<file path="config.mk">
export PLATFORM = asap7
export DESIGN_NAME = uart_program_loader
export DESIGN_NICKNAME = d
export VERILOG_FILES = /design/src/rtl/uart_program_loader.sv
export SDC_FILE = /design/constraint.sdc
export NUM_CORES = 1
export LEC_CHECK = 0
export CORE_MARGIN = 1.2
export CORE_UTILIZATION = 56
export CORNER = BC
export DETAILED_ROUTE_END_ITERATION = 8
export DONT_BUFFER_PORTS = 1
export PLACE_DENSITY_LB_ADDON = 0.08
export SLEW_MARGIN = 20
export SYNTH_ARGS = -nofsm -noshare
export SYNTH_HDL_FRONTEND = slang
export SYNTH_SLANG_ARGS = --single-unit
</file>
<file path="constraint.sdc">
# times in ps, capacitances in fF
create_clock -name clk -period 219 [get_ports clk]
set_input_delay 54.75 -clock clk [delete_from_list [all_inputs] [get_ports clk]]
set_output_delay 54.75 -clock clk [all_outputs]
set_load 5 [all_outputs]
</file>
<file path="src/rtl/uart_program_loader.sv">
// uart_program_loader: takes a SYNC_BYTE header and then a 2**ADDR_WIDTH-byte image over UART 8N1.
// It writes the image to RAM and holds the CPU in reset until the load completes. Optional macro: UART_LOADER_CHECKSUM_EN.
module uart_program_loader #(
    parameter int         CLK_FREQ_HZ  = 27_000_000,
    parameter int         BAUD         = 115_200,
    parameter int         ADDR_WIDTH   = 4,
    parameter logic [7:0] SYNC_BYTE    = 8'hA5,
    parameter int         TIMEOUT_BITS = 32
) (
    input  logic                  clk,
    input  logic                  rst,
    input  logic                  uart_rx,
    output logic [ADDR_WIDTH-1:0] prog_addr,
    output logic [7:0]            prog_data,
    output logic                  prog_we,
    output logic                  cpu_hold,
    output logic                  busy,
    output logic                  done,
    output logic                  error
);
    localparam int CLKS_PER_BIT = CLK_FREQ_HZ / BAUD;
    localparam int HALF_BIT     = CLKS_PER_BIT / 2;
    localparam int TIMEOUT_CLKS = TIMEOUT_BITS * CLKS_PER_BIT;
    localparam int BIT_CNT_W    = $clog2(CLKS_PER_BIT + 1);
    localparam int TO_CNT_W     = $clog2(TIMEOUT_CLKS + 1);
    localparam logic [BIT_CNT_W-1:0]  BIT_LAST  = BIT_CNT_W'(CLKS_PER_BIT - 1);
    localparam logic [BIT_CNT_W-1:0]  HALF_LAST = BIT_CNT_W'(HALF_BIT - 1);
    localparam logic [TO_CNT_W-1:0]   TO_LAST   = TO_CNT_W'(TIMEOUT_CLKS - 1);
    localparam logic [ADDR_WIDTH-1:0] LAST_ADDR = '1;

    typedef enum logic [1:0] {RX_IDLE, RX_START, RX_DATA, RX_STOP} rx_state_t;
`ifdef UART_LOADER_CHECKSUM_EN
    typedef enum logic [1:0] {L_IDLE, L_LOAD, L_CHECK, L_DONE} ld_state_t;
`else
    typedef enum logic [1:0] {L_IDLE, L_LOAD, L_DONE} ld_state_t;
`endif

    logic                  sync_p0, sync_p1, line_p2;
    logic                  rx_fall;
    rx_state_t             rx_state, rx_state_next;
    logic [BIT_CNT_W-1:0]  rx_cnt;
    logic [2:0]            rx_bit;
    logic [7:0]            rx_shift;
    logic [7:0]            rx_byte;
    logic                  rx_valid, rx_ferr;

    ld_state_t             ld_state, ld_state_next;
    logic [ADDR_WIDTH-1:0] ld_cnt;
    logic [TO_CNT_W-1:0]   to_cnt;
    logic                  ld_active, timed_out;
    logic                  ld_start, ld_write, ld_finish, ld_abort;

    // Stage p0/p1: metastability synchroniser; p2 holds the previous line level for edge detection
    always_ff @(posedge clk) begin
        if (rst) begin
            sync_p0 <= 1'b1;
            sync_p1 <= 1'b1;
            line_p2 <= 1'b1;
        end else begin
            sync_p0 <= uart_rx;
            sync_p1 <= sync_p0;
            line_p2 <= sync_p1;
        end
    end

    assign rx_fall = line_p2 & ~sync_p1;
    assign rx_byte = rx_shift;

    always_comb begin
        rx_state_next = rx_state;
        rx_valid      = 1'b0;
        rx_ferr       = 1'b0;
        case (rx_state)
            RX_IDLE:  if (rx_fall) rx_state_next = RX_START;
            RX_START: if (rx_cnt == HALF_LAST) rx_state_next = sync_p1 ? RX_IDLE : RX_DATA;
            RX_DATA:  if (rx_cnt == BIT_LAST && rx_bit == 3'd7) rx_state_next = RX_STOP;
            RX_STOP: begin
                if (rx_cnt == BIT_LAST) begin
                    rx_state_next = RX_IDLE;
                    rx_valid      = sync_p1;
                    rx_ferr       = ~sync_p1;
                end
            end
            default:  rx_state_next = RX_IDLE;
        endcase
    end

    always_ff @(posedge clk) begin
        if (rst) begin
            rx_state <= RX_IDLE;
            rx_cnt   <= '0;
            rx_bit   <= '0;
        end else begin
            rx_state <= rx_state_next;
            if (rx_state == RX_IDLE || rx_state != rx_state_next || rx_cnt == BIT_LAST)
                rx_cnt <= '0;
            else
                rx_cnt <= rx_cnt + BIT_CNT_W'(1);
            if (rx_state == RX_IDLE)
                rx_bit <= '0;
            else if (rx_state == RX_DATA && rx_cnt == BIT_LAST)
                rx_bit <= rx_bit + 3'd1;
        end
    end

    // LSB arrives first, so each sample enters at the top and walks down
    always_ff @(posedge clk) begin
        if (rx_state == RX_DATA && rx_cnt == BIT_LAST)
            rx_shift <= {sync_p1, rx_shift[7:1]};
    end

`ifdef UART_LOADER_CHECKSUM_EN
    logic [7:0] ck_sum;
    assign ld_active = (ld_state == L_LOAD) || (ld_state == L_CHECK);
    always_ff @(posedge clk) begin
        if (ld_start)
            ck_sum <= '0;
        else if (ld_write)
            ck_sum <= ck_sum + rx_byte;
    end
`else
    assign ld_active = (ld_state == L_LOAD);
`endif
    assign timed_out = (to_cnt == TO_LAST);

    always_comb begin
        ld_state_next = ld_state;
        ld_start      = 1'b0;
        ld_write      = 1'b0;
        ld_finish     = 1'b0;
        ld_abort      = 1'b0;
        case (ld_state)
            L_IDLE: begin
                if (rx_valid && rx_byte == SYNC_BYTE) begin
                    ld_state_next = L_LOAD;
                    ld_start      = 1'b1;
                end
            end
            L_LOAD: begin
                if (rx_valid) begin
                    ld_write = 1'b1;
                    if (ld_cnt == LAST_ADDR) begin
`ifdef UART_LOADER_CHECKSUM_EN
                        ld_state_next = L_CHECK;
`else
                        ld_state_next = L_DONE;
                        ld_finish     = 1'b1;
`endif
                    end
                end else if (rx_ferr || timed_out) begin
                    ld_state_next = L_IDLE;
                    ld_abort      = 1'b1;
                end
            end
`ifdef UART_LOADER_CHECKSUM_EN
            L_CHECK: begin
                if (rx_valid && rx_byte == ck_sum) begin
                    ld_state_next = L_DONE;
                    ld_finish     = 1'b1;
                end else if (rx_valid || rx_ferr || timed_out) begin
                    ld_state_next = L_IDLE;
                    ld_abort      = 1'b1;
                end
            end
`endif
            L_DONE:  ld_state_next = L_IDLE;
            default: ld_state_next = L_IDLE;
        endcase
    end

    // Status flags are registered on the transition edge; cpu_hold survives an abort
    always_ff @(posedge clk) begin
        if (rst) begin
            ld_state  <= L_IDLE;
            ld_cnt    <= '0;
            to_cnt    <= '0;
            prog_addr <= '0;
            prog_data <= '0;
            prog_we   <= 1'b0;
            cpu_hold  <= 1'b0;
            busy      <= 1'b0;
            done      <= 1'b0;
            error     <= 1'b0;
        end else begin
            ld_state <= ld_state_next;
            prog_we  <= ld_write;
            if (ld_write) begin
                prog_addr <= ld_cnt;
                prog_data <= rx_byte;
                if (ld_cnt != LAST_ADDR)
                    ld_cnt <= ld_cnt + ADDR_WIDTH'(1);
            end
            if (rx_valid || !ld_active)
                to_cnt <= '0;
            else
                to_cnt <= to_cnt + TO_CNT_W'(1);
            if (ld_start) begin
                ld_cnt   <= '0;
                busy     <= 1'b1;
                cpu_hold <= 1'b1;
                done     <= 1'b0;
                error    <= 1'b0;
            end
            if (ld_finish) begin
                busy     <= 1'b0;
                cpu_hold <= 1'b0;
                done     <= 1'b1;
            end
            if (ld_abort) begin
                busy  <= 1'b0;
                error <= 1'b1;
            end
        end
    end

endmodule

</file>
======== Yosys cells after proc, flatten, opt, wreduce, memory -nomap -nowiden ========
Index checks and enable logic that the tools add are counted.
operators by class
  add/subtract/negate cells ............... 4
  eq/ne operators ......................... 15
  multiplexer cells ....................... 28
  bitwise gates (word level) .............. 2
  reduce and logical (&&, ||, !) cells .... 20
operators with widths
  operator                                                               number
  2-bit two-way mux                                                      9
  1-bit two-way mux                                                      17
  8-bit equality test, second input constant                             2
  13-bit by 1-bit adder with 13-bit output, second input constant        1
  13-bit equality test, second input constant                            1
  2-bit OR reduction                                                     5
  8-bit by 1-bit adder with 8-bit output, second input constant          1
  8-bit by 7-bit equality test with 1-bit output, second input constant  1
  2-bit one-hot mux with 4 select lines                                  1
  3-bit by 2-bit != test with 1-bit output, second input constant        2
  4-bit by 1-bit adder with 4-bit output, second input constant          1
  2-bit by 1-bit equality test with 1-bit output, second input constant  2
  2-bit equality test, second input constant                             2
  4-bit equality test, second input constant                             1
  2-bit logical NOT                                                      2
  1-bit logical OR                                                       4
  4-bit != test, second input constant                                   1
  2-bit one-hot mux with 2 select lines                                  1
  2-bit nonzero test                                                     2
  3-bit by 1-bit adder with 3-bit output, second input constant          1
  3-bit equality test, second input constant                             1
  1-bit logical AND                                                      3
  3-bit AND reduction                                                    1
  3-bit OR reduction                                                     1
  other kinds (6)                                                        6
word-level totals
  flip-flop bits (word level) ............. 60
  input bits .............................. 3
  output and inout port bits .............. 17
  word-level logic and storage cells ...... 86

======== Logic depth before layout (Yosys ltp) ========
Gate-level depths: netlist of the first run.
  depth in word-level cells ............... 8
  mapped depth ............................ 7
  depth with buffers taken out ............ 5

======== Worst setup path before layout of the first run ========
No wires, ideal clock.
  path type ............................... register -> register
  start ................................... register to_cnt[0]
  end ..................................... register to_cnt[12]
  setup time .............................. 14.9 ps
  arrival time ............................ 203.3 ps
  required time ........................... 204.1 ps
  slack ................................... 0.8 ps
  cell stages (with the launch flop) ...... 6
  path through ............................ DFFHQNx1 > OR5x1 > OR4x2 > OR5x1 > XOR2x2 > AND2x4
on the way
  word-level cells in the longest chain between the ends .. 1
RTL lines
  element                                   RTL line  source
  start, declared                           49        logic [TO_CNT_W-1:0] to_cnt;
  start signal, assigned                    196       to_cnt <= to_cnt + TO_CNT_W'(1);
  13-bit by 1-bit adder with 13-bit output  196
Every way passes these cells.
A chain may end at the register's enable or synchronous reset.

======== Worst setup path in the final report of the first run ========
  start ................................... register to_cnt[3]
  end ..................................... register to_cnt[10]
The elaborated chain is that of the path after synthesis.

==> results.cfg, run 1 <==
[outcome]
status = finished, final reports clean

[setup_path]
arrival_ps = 248
worstPathCellList = OR5x1, OR4x2, BUFx3, OR3x4, NAND2x1, AND3x1
crit_type = flop to flop
start_kind = flop
required_ps = 258
crit_fanout = 5
slowest_stage = OR5x1
endpoint_kind = flop
slowest_delay_ps = 46

[power]
p_per_area_nw_per_um2 = 20200
switching_power_uw = 165
p_int_uw = 675
vdd.ir_drop.worst_mv = 4.60
p_seq_share_pct = 49.0
power_frac_clock_pct = 49.5
comb_power_share_pct = 1.5
p_leak_nw = 27.5
p_sw_share_pct = 19.7

[synthesis]
syn_inst = 275
avgSynthCellArea_um2 = 0.135
ys_seq_area_share_pct = 47.0
synth_area_leaders = DFFHQNx1 (47%), NAND2x1 (6.6%), OA211x2 (4.7%)
syn_nets = 278
synth_top_area_cell = DFFHQNx1
synthArstFlopShare_pct = 0
synthDistinctLibCells = 30
synth_seq_cells = 60
synth_top_area_share_pct = 47.0
synthesis.area_um2 = 37.2
synth_warnings = 1
synth_ff_type = DFFHQNx1

[detailed_routing]
firstDrtPassIters = 3
wl_per_cell_um = 1.55
ant_nets = 0
vias = 2334
wirelength_um = 546
drcViolationCount = 0
viasPerCell = 6.61
drtIter0Drc = 62

[clock_network]
cts_max_path_buffers = 2
cts.sinks = 60
cts_root_buf = BUFx2
htree_levels = 3
cts_setup_buffers = 0
cts_tree = done
clkLatencyLatePin_ps = 46
clk_pin_slew_ps = 25
numCtsBuffers = 9

[floorplan]
coreArea_um2 = 63.4
io_pins = 20
dieArea_um2 = 111
rows = 29
start_util_pct = 58.6
die_h_um = 10.5
die_w_um = 10.5

[timing]
period_minus_slack_ps = 209
setup_ws_ps = 10.3
tightest_slew_ps = 63.3
grt_setup_unrepaired = false
finalHoldViolCount = 0
slew-limit-headroom_pct = 80.2
fin_crit_sh_pct = 95.3
fin_skew_ps = 3.99
tns_ps = 0
fmax_mhz = 4790
final_max_slew_viol_count = 0
setup_viol = 0

[global_routing]
grt-ovfl-total = 0
grt_start_max_net_pins = 15
grt_pass1_vias = 2116
grt_pass1_wl_um = 931
grt_use_total_pct = 6.47

[layout]
nets = 293
layout_common_cells = DFFHQNx1 (60), INVx1 (37), NAND2x1 (28), AND3x1 (19)
diodes = 0
drive_gt1_share_pct = 33.2
syn_to_final_growth_pct = 11.9
mostFrequentLayoutCell = DFFHQNx1

[worst_hold_path]
min_path_type = primary input to flop

[job]
drv_cap = 0

[placement]
hpwl_um = 390
port-buffer-count = 0
dp_slack_ps = 6.36
routabilityCongestion = 0.551
-- power groups by stage --
stage | Clock (mW) | Sequential, mW | Combinational (mW)
after floorplan | 0 | 0.429 | 0.0104
after global placement | 0 | 0.429 | 0.0119
after detailed placement | 0 | 0.429 | 0.0120
after CTS | 0.417 | 0.412 | 0.0120
after global routing | 0.430 | 0.412 | 0.0130
final | 0.416 | 0.412 | 0.0123
-- flip-flops by register name, indices dropped and copies added, names as in the netlist --
signal / flops
rx_state: 2
ld_cnt: 4
ld_state: 2
prog_addr: 4
rx_bit: 3
error: 1
cpu_hold: 1
prog_data: 8
sync_p0: 1
rx_byte: 8
to_cnt: 13
sync_p1: 1
line_p2: 1
done: 1
busy: 1
rx_cnt: 8
prog_we: 1
-- routing by layer --
metal  track usage, %  vias up  routed length (µm)
M7                  0        -                   0
M6                  0        0                   0
M5               2.56        0                  13
M4               2.61       20                  45
M3               11.4      107                 243
M2               15.2     1254                 244
M1                  -      953                   -
-- worst paths after layout --
| path | endpoint | depth (start not counted) | from | slack (ps) |
|---|---|---|---|---|
| worst max-delay path | to_cnt[10] | 6 | to_cnt[3] | 10 |
| worst min register to register | sync_p1 | 1 | sync_p0 | 33 |
| worst min-delay path | sync_p0 | 1 | uart_rx | 9 |
| worst max register to register | to_cnt[10] | 6 | to_cnt[3] | 10 |
-- worst max-delay path: cells and delay by family (launching register included) --
kind | cells | cell delay [ps]
buf+inv | 1 | 17
flops | 1 | 44
simple gates | 5 | 141
-- synth_stat cells (2+ instances only) --
| master | instances |
|---|---|
| NOR2x1 | 4 |
| OR2x2 | 9 |
| NAND2x1 | 28 |
| BUFx2 | 8 |
| OA211x2 | 15 |
| OR3x4 | 2 |
| OA21x2 | 13 |
| OAI21x1 | 10 |
| OR2x4 | 2 |
| OR4x1 | 10 |
| AO32x1 | 2 |
| AND3x1 | 19 |
| OR3x1 | 10 |
| BUFx3 | 2 |
| AOI211x1 | 2 |
| NOR3x1 | 2 |
| OR5x1 | 3 |
| XOR2x2 | 6 |
| AOI21x1 | 7 |
| DFFHQNx1 | 60 |
| OR4x2 | 2 |
| INVx1 | 37 |
| AND2x2 | 15 |
-- kinds of logic after synthesis --
kind of cell | after synthesis | share of synthesized area (%)
AOI/OAI and AO/OA | 51 | 15.8
xor gates and xnor gates | 7 | 3.02
buffers and inverters | 48 | 6.70
DFF | 60 | 47.0
and+or+nand+nor | 109 | 27.5
-- metrics by stage --
stage                     power [mW]  hold WS [ps]  cell area, µm²  util, %  cells
final                          0.840          8.66            41.6     65.6    353
after CTS                      0.841         0.819            41.6     65.5    352
after floorplan                0.439          30.4            37.2        -    275
after detailed placement       0.441          31.9            39.3     62.0    336
after global placement         0.441          32.5            39.3     62.0    336
after global routing           0.855          5.95            41.6     65.6    353
-- area by class of cell --
class                           instances  area, µm²
Inverter                               37       1.62
Tap cell                               58       1.69
Timing Repair Buffer                   15       1.36
Multi-Input combinational cell        167       17.2
Sequential cell                        60       17.5
Clock buffer                           16       2.26
Fill cell                             341       21.8
-- repair_timing --
item | CTS | global route
hold buffers | 0 | 1
hold endpoints to repair | 0 | 1
gates resized for setup | 0 | 0
Note: power is estimated with default switching activity, not from simulation.
==> run 2, diff against run 1 <==
- MAX_ROUTING_LAYER: unset -> M5
==> run 2 against run 1 <==
Compared with the run above: flip-flop and latch count did not move; non-clock buffer count did not move; critical path depth did not move; routed wire length fell by 0.18%; global-route usage rose by 2.0 points; first-iteration DRC count rose by 3.2%; core utilization fell by 0.44 points; register-to-register slack barely moved; clock skew fell by 0.23 ps; clock power fell by 9.9%; total power fell by 4.8%; highest routed layer unchanged.
==> results.cfg, run 2 (synthesis results as in run 1) <==
[outcome]
status = finished, final reports clean

[floorplan]
dieArea_um2 = 111
io_pins = 20
rows = 29
coreArea_um2 = 63.4
die_w_um = 10.5
die_h_um = 10.5
start_util_pct = 58.6

[clock_network]
clkLatencyLatePin_ps = 46
htree_levels = 3
cts_root_buf = BUFx2
cts_resized = 0
numCtsBuffers = 9
hold_buffers = 0
cts_tree = done
cts_max_path_buffers = 2
cts_setup_buffers = 0
clk_pin_slew_ps = 23
cts.sinks = 60

[layout]
nets = 293
syn_to_final_growth_pct = 11.2
regMostFlops = to_cnt
nFillCells = 353
layout_common_cells = DFFHQNx1 (60), INVx1 (37), NAND2x1 (28), AND3x1 (19)
largest_reg_flops = 13
drive_gt1_share_pct = 33.0
diodes = 0
final_util_pct = 65.2
mostFrequentLayoutCell = DFFHQNx1

[power]
comb_power_share_pct = 1.6
vdd.ir_drop.worst_mv = 4.41
switching_power_uw = 163
p_leak_nw = 27.2
p_per_area_nw_per_um2 = 19300
p_int_uw = 636
power_frac_clock_pct = 46.9
p_sw_share_pct = 20.4
p_seq_share_pct = 51.5

[detailed_routing]
vias = 2269
firstDrtPassIters = 3
wirelength_um = 545
drtIter0Drc = 64
viasPerCell = 6.45
dr_wl_m4_um = 43
drcViolationCount = 0
wl_m2_um = 249
ant_nets = 0
wl_per_cell_um = 1.55
route.m3.wl_um = 236

[job]
drv_cap = 0

[setup_path]
crit_type = flop to flop
required_ps = 257
endpoint_kind = flop
arrival_ps = 247
crit_fanout = 5
start_kind = flop

[placement]
routabilityCongestion = 0.585
port-buffer-count = 0
hpwl_um = 393

[global_routing]
grt-ovfl-total = 0
grt_pass1_vias = 2110
grt_start_max_net_pins = 15
grt_use_total_pct = 8.43
grt_pass1_wl_um = 922

[timing]
setup_viol = 0
fin_crit_sh_pct = 95.5
finalHoldViolCount = 0
slew-limit-headroom_pct = 79.9
tns_ps = 0
period_minus_slack_ps = 209
tightest_slew_ps = 64.4
grt_setup_unrepaired = false
final_max_slew_viol_count = 0
fmax_mhz = 4780
fin_skew_ps = 3.76

[worst_hold_path]
min_path_type = primary input to flop
-- run 2: changes by cell type in the layout (fill, tap and decap cells not counted), sizes merged --
cell,before,now
INV,37,38
BUF,31,29
-- run 2: worst max-delay path: stages, from the launching register on --
cell and delay (ps):
DFFHQNx1 44, OR5x1 45, OR4x2 35, BUFx3 17
OR4x2 34, NAND2x1 9, AND3x1 18
-- run 2: final timing paths --
path / from / endpoint / slack [ps] / depth (start not counted)
worst max-delay path: to_cnt[3] / to_cnt[11] / 10 / 6
worst max register to register: to_cnt[3] / to_cnt[11] / 10 / 6
worst min-delay path: uart_rx / sync_p0 / 9 / 1
worst min register to register: sync_p0 / sync_p1 / 32 / 1
-- run 2: metrics by stage --
step	cell area, µm²	total power [mW]	cells	setup slack, ps	hold WS, ps
floorplan	37.2	0.439	275	0.753	30.4
global placement	39.3	0.441	336	8.17	32.5
detailed placement	39.3	0.441	336	7.28	32.3
CTS	41.3	0.801	351	9.99	0.539
global route	41.3	0.814	352	4.19	5.95
finish	41.3	0.799	352	9.76	9.15
-- run 2: layout make-up --
class	count	area [µm²]	area share [%]
clock buffer	14	1.91	4.62
clock inverter	1	0.0729	0.176
timing repair buffer	15	1.36	3.28
tap	58	1.69	4.09
multi-input combinational	167	17.2	41.6
sequential	60	17.5	42.3
inverter	37	1.62	3.91
-- run 2: power by group through the flow --
stage	Sequential (mW)	Combinational (mW)	Clock, mW
6_report	0.412	0.0124	0.375
4_1_cts	0.412	0.0120	0.377
5_1_grt	0.412	0.0130	0.389
2_1_floorplan	0.429	0.0104	0
3_3_place_gp	0.429	0.0119	0
3_5_place_dp	0.429	0.0120	0
-- run 2: per-layer routing --
layer | share of wire, % | GRT usage [%] | vias up
M1 | - | - | 952
M2 | 46 | 15.5 | 1215
M3 | 43 | 11.2 | 79
M4 | 7.9 | 2.36 | 23
M5 | 2.9 | 2.97 | 0
M6 | 0 | - | 0
M7 | 0 | - | -
==> run 3, diff against run 2 <==
- CORE_ASPECT_RATIO: unset -> 0.6
==> run 3 against run 2 <==
Compared with the run above: largest power group unchanged; routed wire length up 3.9%; sequential share of layout area up 0.76 points; total power down 12%; via count up 1.8%; register-to-register slack better by 7 ps; critical endpoint is now to_cnt[12]; largest cell class unchanged; global-route usage up 0.20 points.
==> results.cfg, run 3 (synthesis results as in run 1) <==
[outcome]
status = finished, final reports clean

[layout]
largest_reg_flops = 13
drive_gt1_share_pct = 33.9
final_util_pct = 65.3
regMostFlops = to_cnt
diodes = 0
finalNonFillerCells = 342
syn_to_final_growth_pct = 9.21
mostFrequentLayoutCell = DFFHQNx1
nets = 296
layout_common_cells = DFFHQNx1 (60), INVx1 (37), NAND2x1 (28), AND3x1 (19), BUFx3 (17)

[detailed_routing]
viasPerCell = 6.75
wl_per_cell_um = 1.65
drcViolationCount = 0
ant_nets = 0
wirelength_um = 566
vias = 2310
drtIter0Drc = 78
firstDrtPassIters = 3

[setup_path]
slowest_delay_ps = 44
worstPathCellList = OR5x1, OR4x2, OR5x1, XOR2x2, AND2x4
r2r-start = to_cnt[3]
r2r_cells = 5
crit_fanout = 3
arrival_ps = 240
r2r-end = to_cnt[12]
slowest_stage = DFFHQNx1
cpMostUsedCell = OR5x1
critPathCapture = to_cnt[12]
start_kind = flop
crit_type = flop to flop
required_ps = 257
endpoint_kind = flop
r2r_slack_ps = 17
setup.worst_path.start = to_cnt[3]

[global_routing]
grt_use_total_pct = 8.63
grt_pass1_wl_um = 927
grt_start_max_net_pins = 15
grt_pass1_vias = 1954
grt-ovfl-total = 0

[clock_network]
cts_tree = done
cts_setup_buffers = 0
clkLatencyLatePin_ps = 45
numCtsBuffers = 9
cts_root_buf = BUFx2
cts_max_path_buffers = 2
cts.sinks = 60
htree_levels = 3
clk_pin_slew_ps = 21
cts_resized = 0
hold_buffers = 1

[timing]
fin_crit_sh_pct = 92.4
tightest_slew_ps = 50.4
grt_setup_unrepaired = false
slew-limit-headroom_pct = 84.3
tns_ps = 0
final_max_slew_viol_count = 0
fin_skew_ps = 3.06
period_minus_slack_ps = 202
finalHoldViolCount = 0
setup_ws_ps = 16.7
fmax_mhz = 4940
setup_viol = 0

[floorplan]
coreArea_um2 = 62.2
rows = 22
die_h_um = 8.71
start_util_pct = 59.8
dieArea_um2 = 113
io_pins = 20
die_w_um = 12.9

[power]
p_seq_share_pct = 58.7
comb_power_share_pct = 1.8
switching_power_uw = 151
p_leak_nw = 26.9
p_int_uw = 551
p_per_area_nw_per_um2 = 17300
vdd.ir_drop.worst_mv = 9.18
p_sw_share_pct = 21.5
power_frac_clock_pct = 39.5
finalPower_uw = 702

[job]
drv_cap = 0

[worst_hold_path]
holdCritStartpoint = uart_rx
min_path_type = primary input to flop

[placement]
dp_slack_ps = 13.8
routabilityCongestion = 0.559
dp.cells = 325
port-buffer-count = 0
hpwl_um = 421
[run 3: final cells by class]
cell class	count	area, µm²
sequential	60	17.5
tap	44	1.28
multi-input combinational	167	17.2
inverter	37	1.62
timing repair buffer	18	1.56
fill	321	21.6
clock buffer	16	1.46
[run 3: routing by layer]
layer,up-vias,wire length (µm),track usage [%]
M3,91,210,8.76
M5,0,23,3.13
M2,1235,294,17.7
M7,-,0,-
M6,0,0,-
M1,959,-,-
M4,25,37,3.71
[run 3: how the worst min path moves through the flow]
stage | end | cells past startpoint | slack (ps)
finish | sync_p0 | 1 | 10
detailed placement | sync_p1 | 1 | 31
floorplan | sync_p1 | 1 | 30
global route | sync_p0 | 1 | 5
global placement | sync_p1 | 1 | 31
CTS | sync_p0 | 1 | 9
[run 3: worst max-delay path, delay by kind of cell (launching register included)]
family	cells	cell delay (ps)
xor gates and xnor gates	1	28
DFF	1	44
and+or+nand+nor	4	124
[run 3: power groups by stage]
stage	Combinational, mW	Sequential, mW	Clock (mW)
2_1_floorplan	0.0104	0.429	0
3_3_place_gp	0.0119	0.429	0
3_5_place_dp	0.0120	0.429	0
4_1_cts	0.0124	0.412	0.281
5_1_grt	0.0131	0.412	0.296
6_report	0.0124	0.412	0.277
[run 3: per-stage QoR]
| step | hold slack, ps | cell area (µm²) |
|---|---|---|
| finish | 9.92 | 40.6 |
| global route | 4.68 | 40.6 |
| CTS | 8.53 | 40.6 |
| detailed placement | 31.0 | 39.1 |
| global placement | 30.6 | 39.1 |
| floorplan | 30.4 | 37.2 |
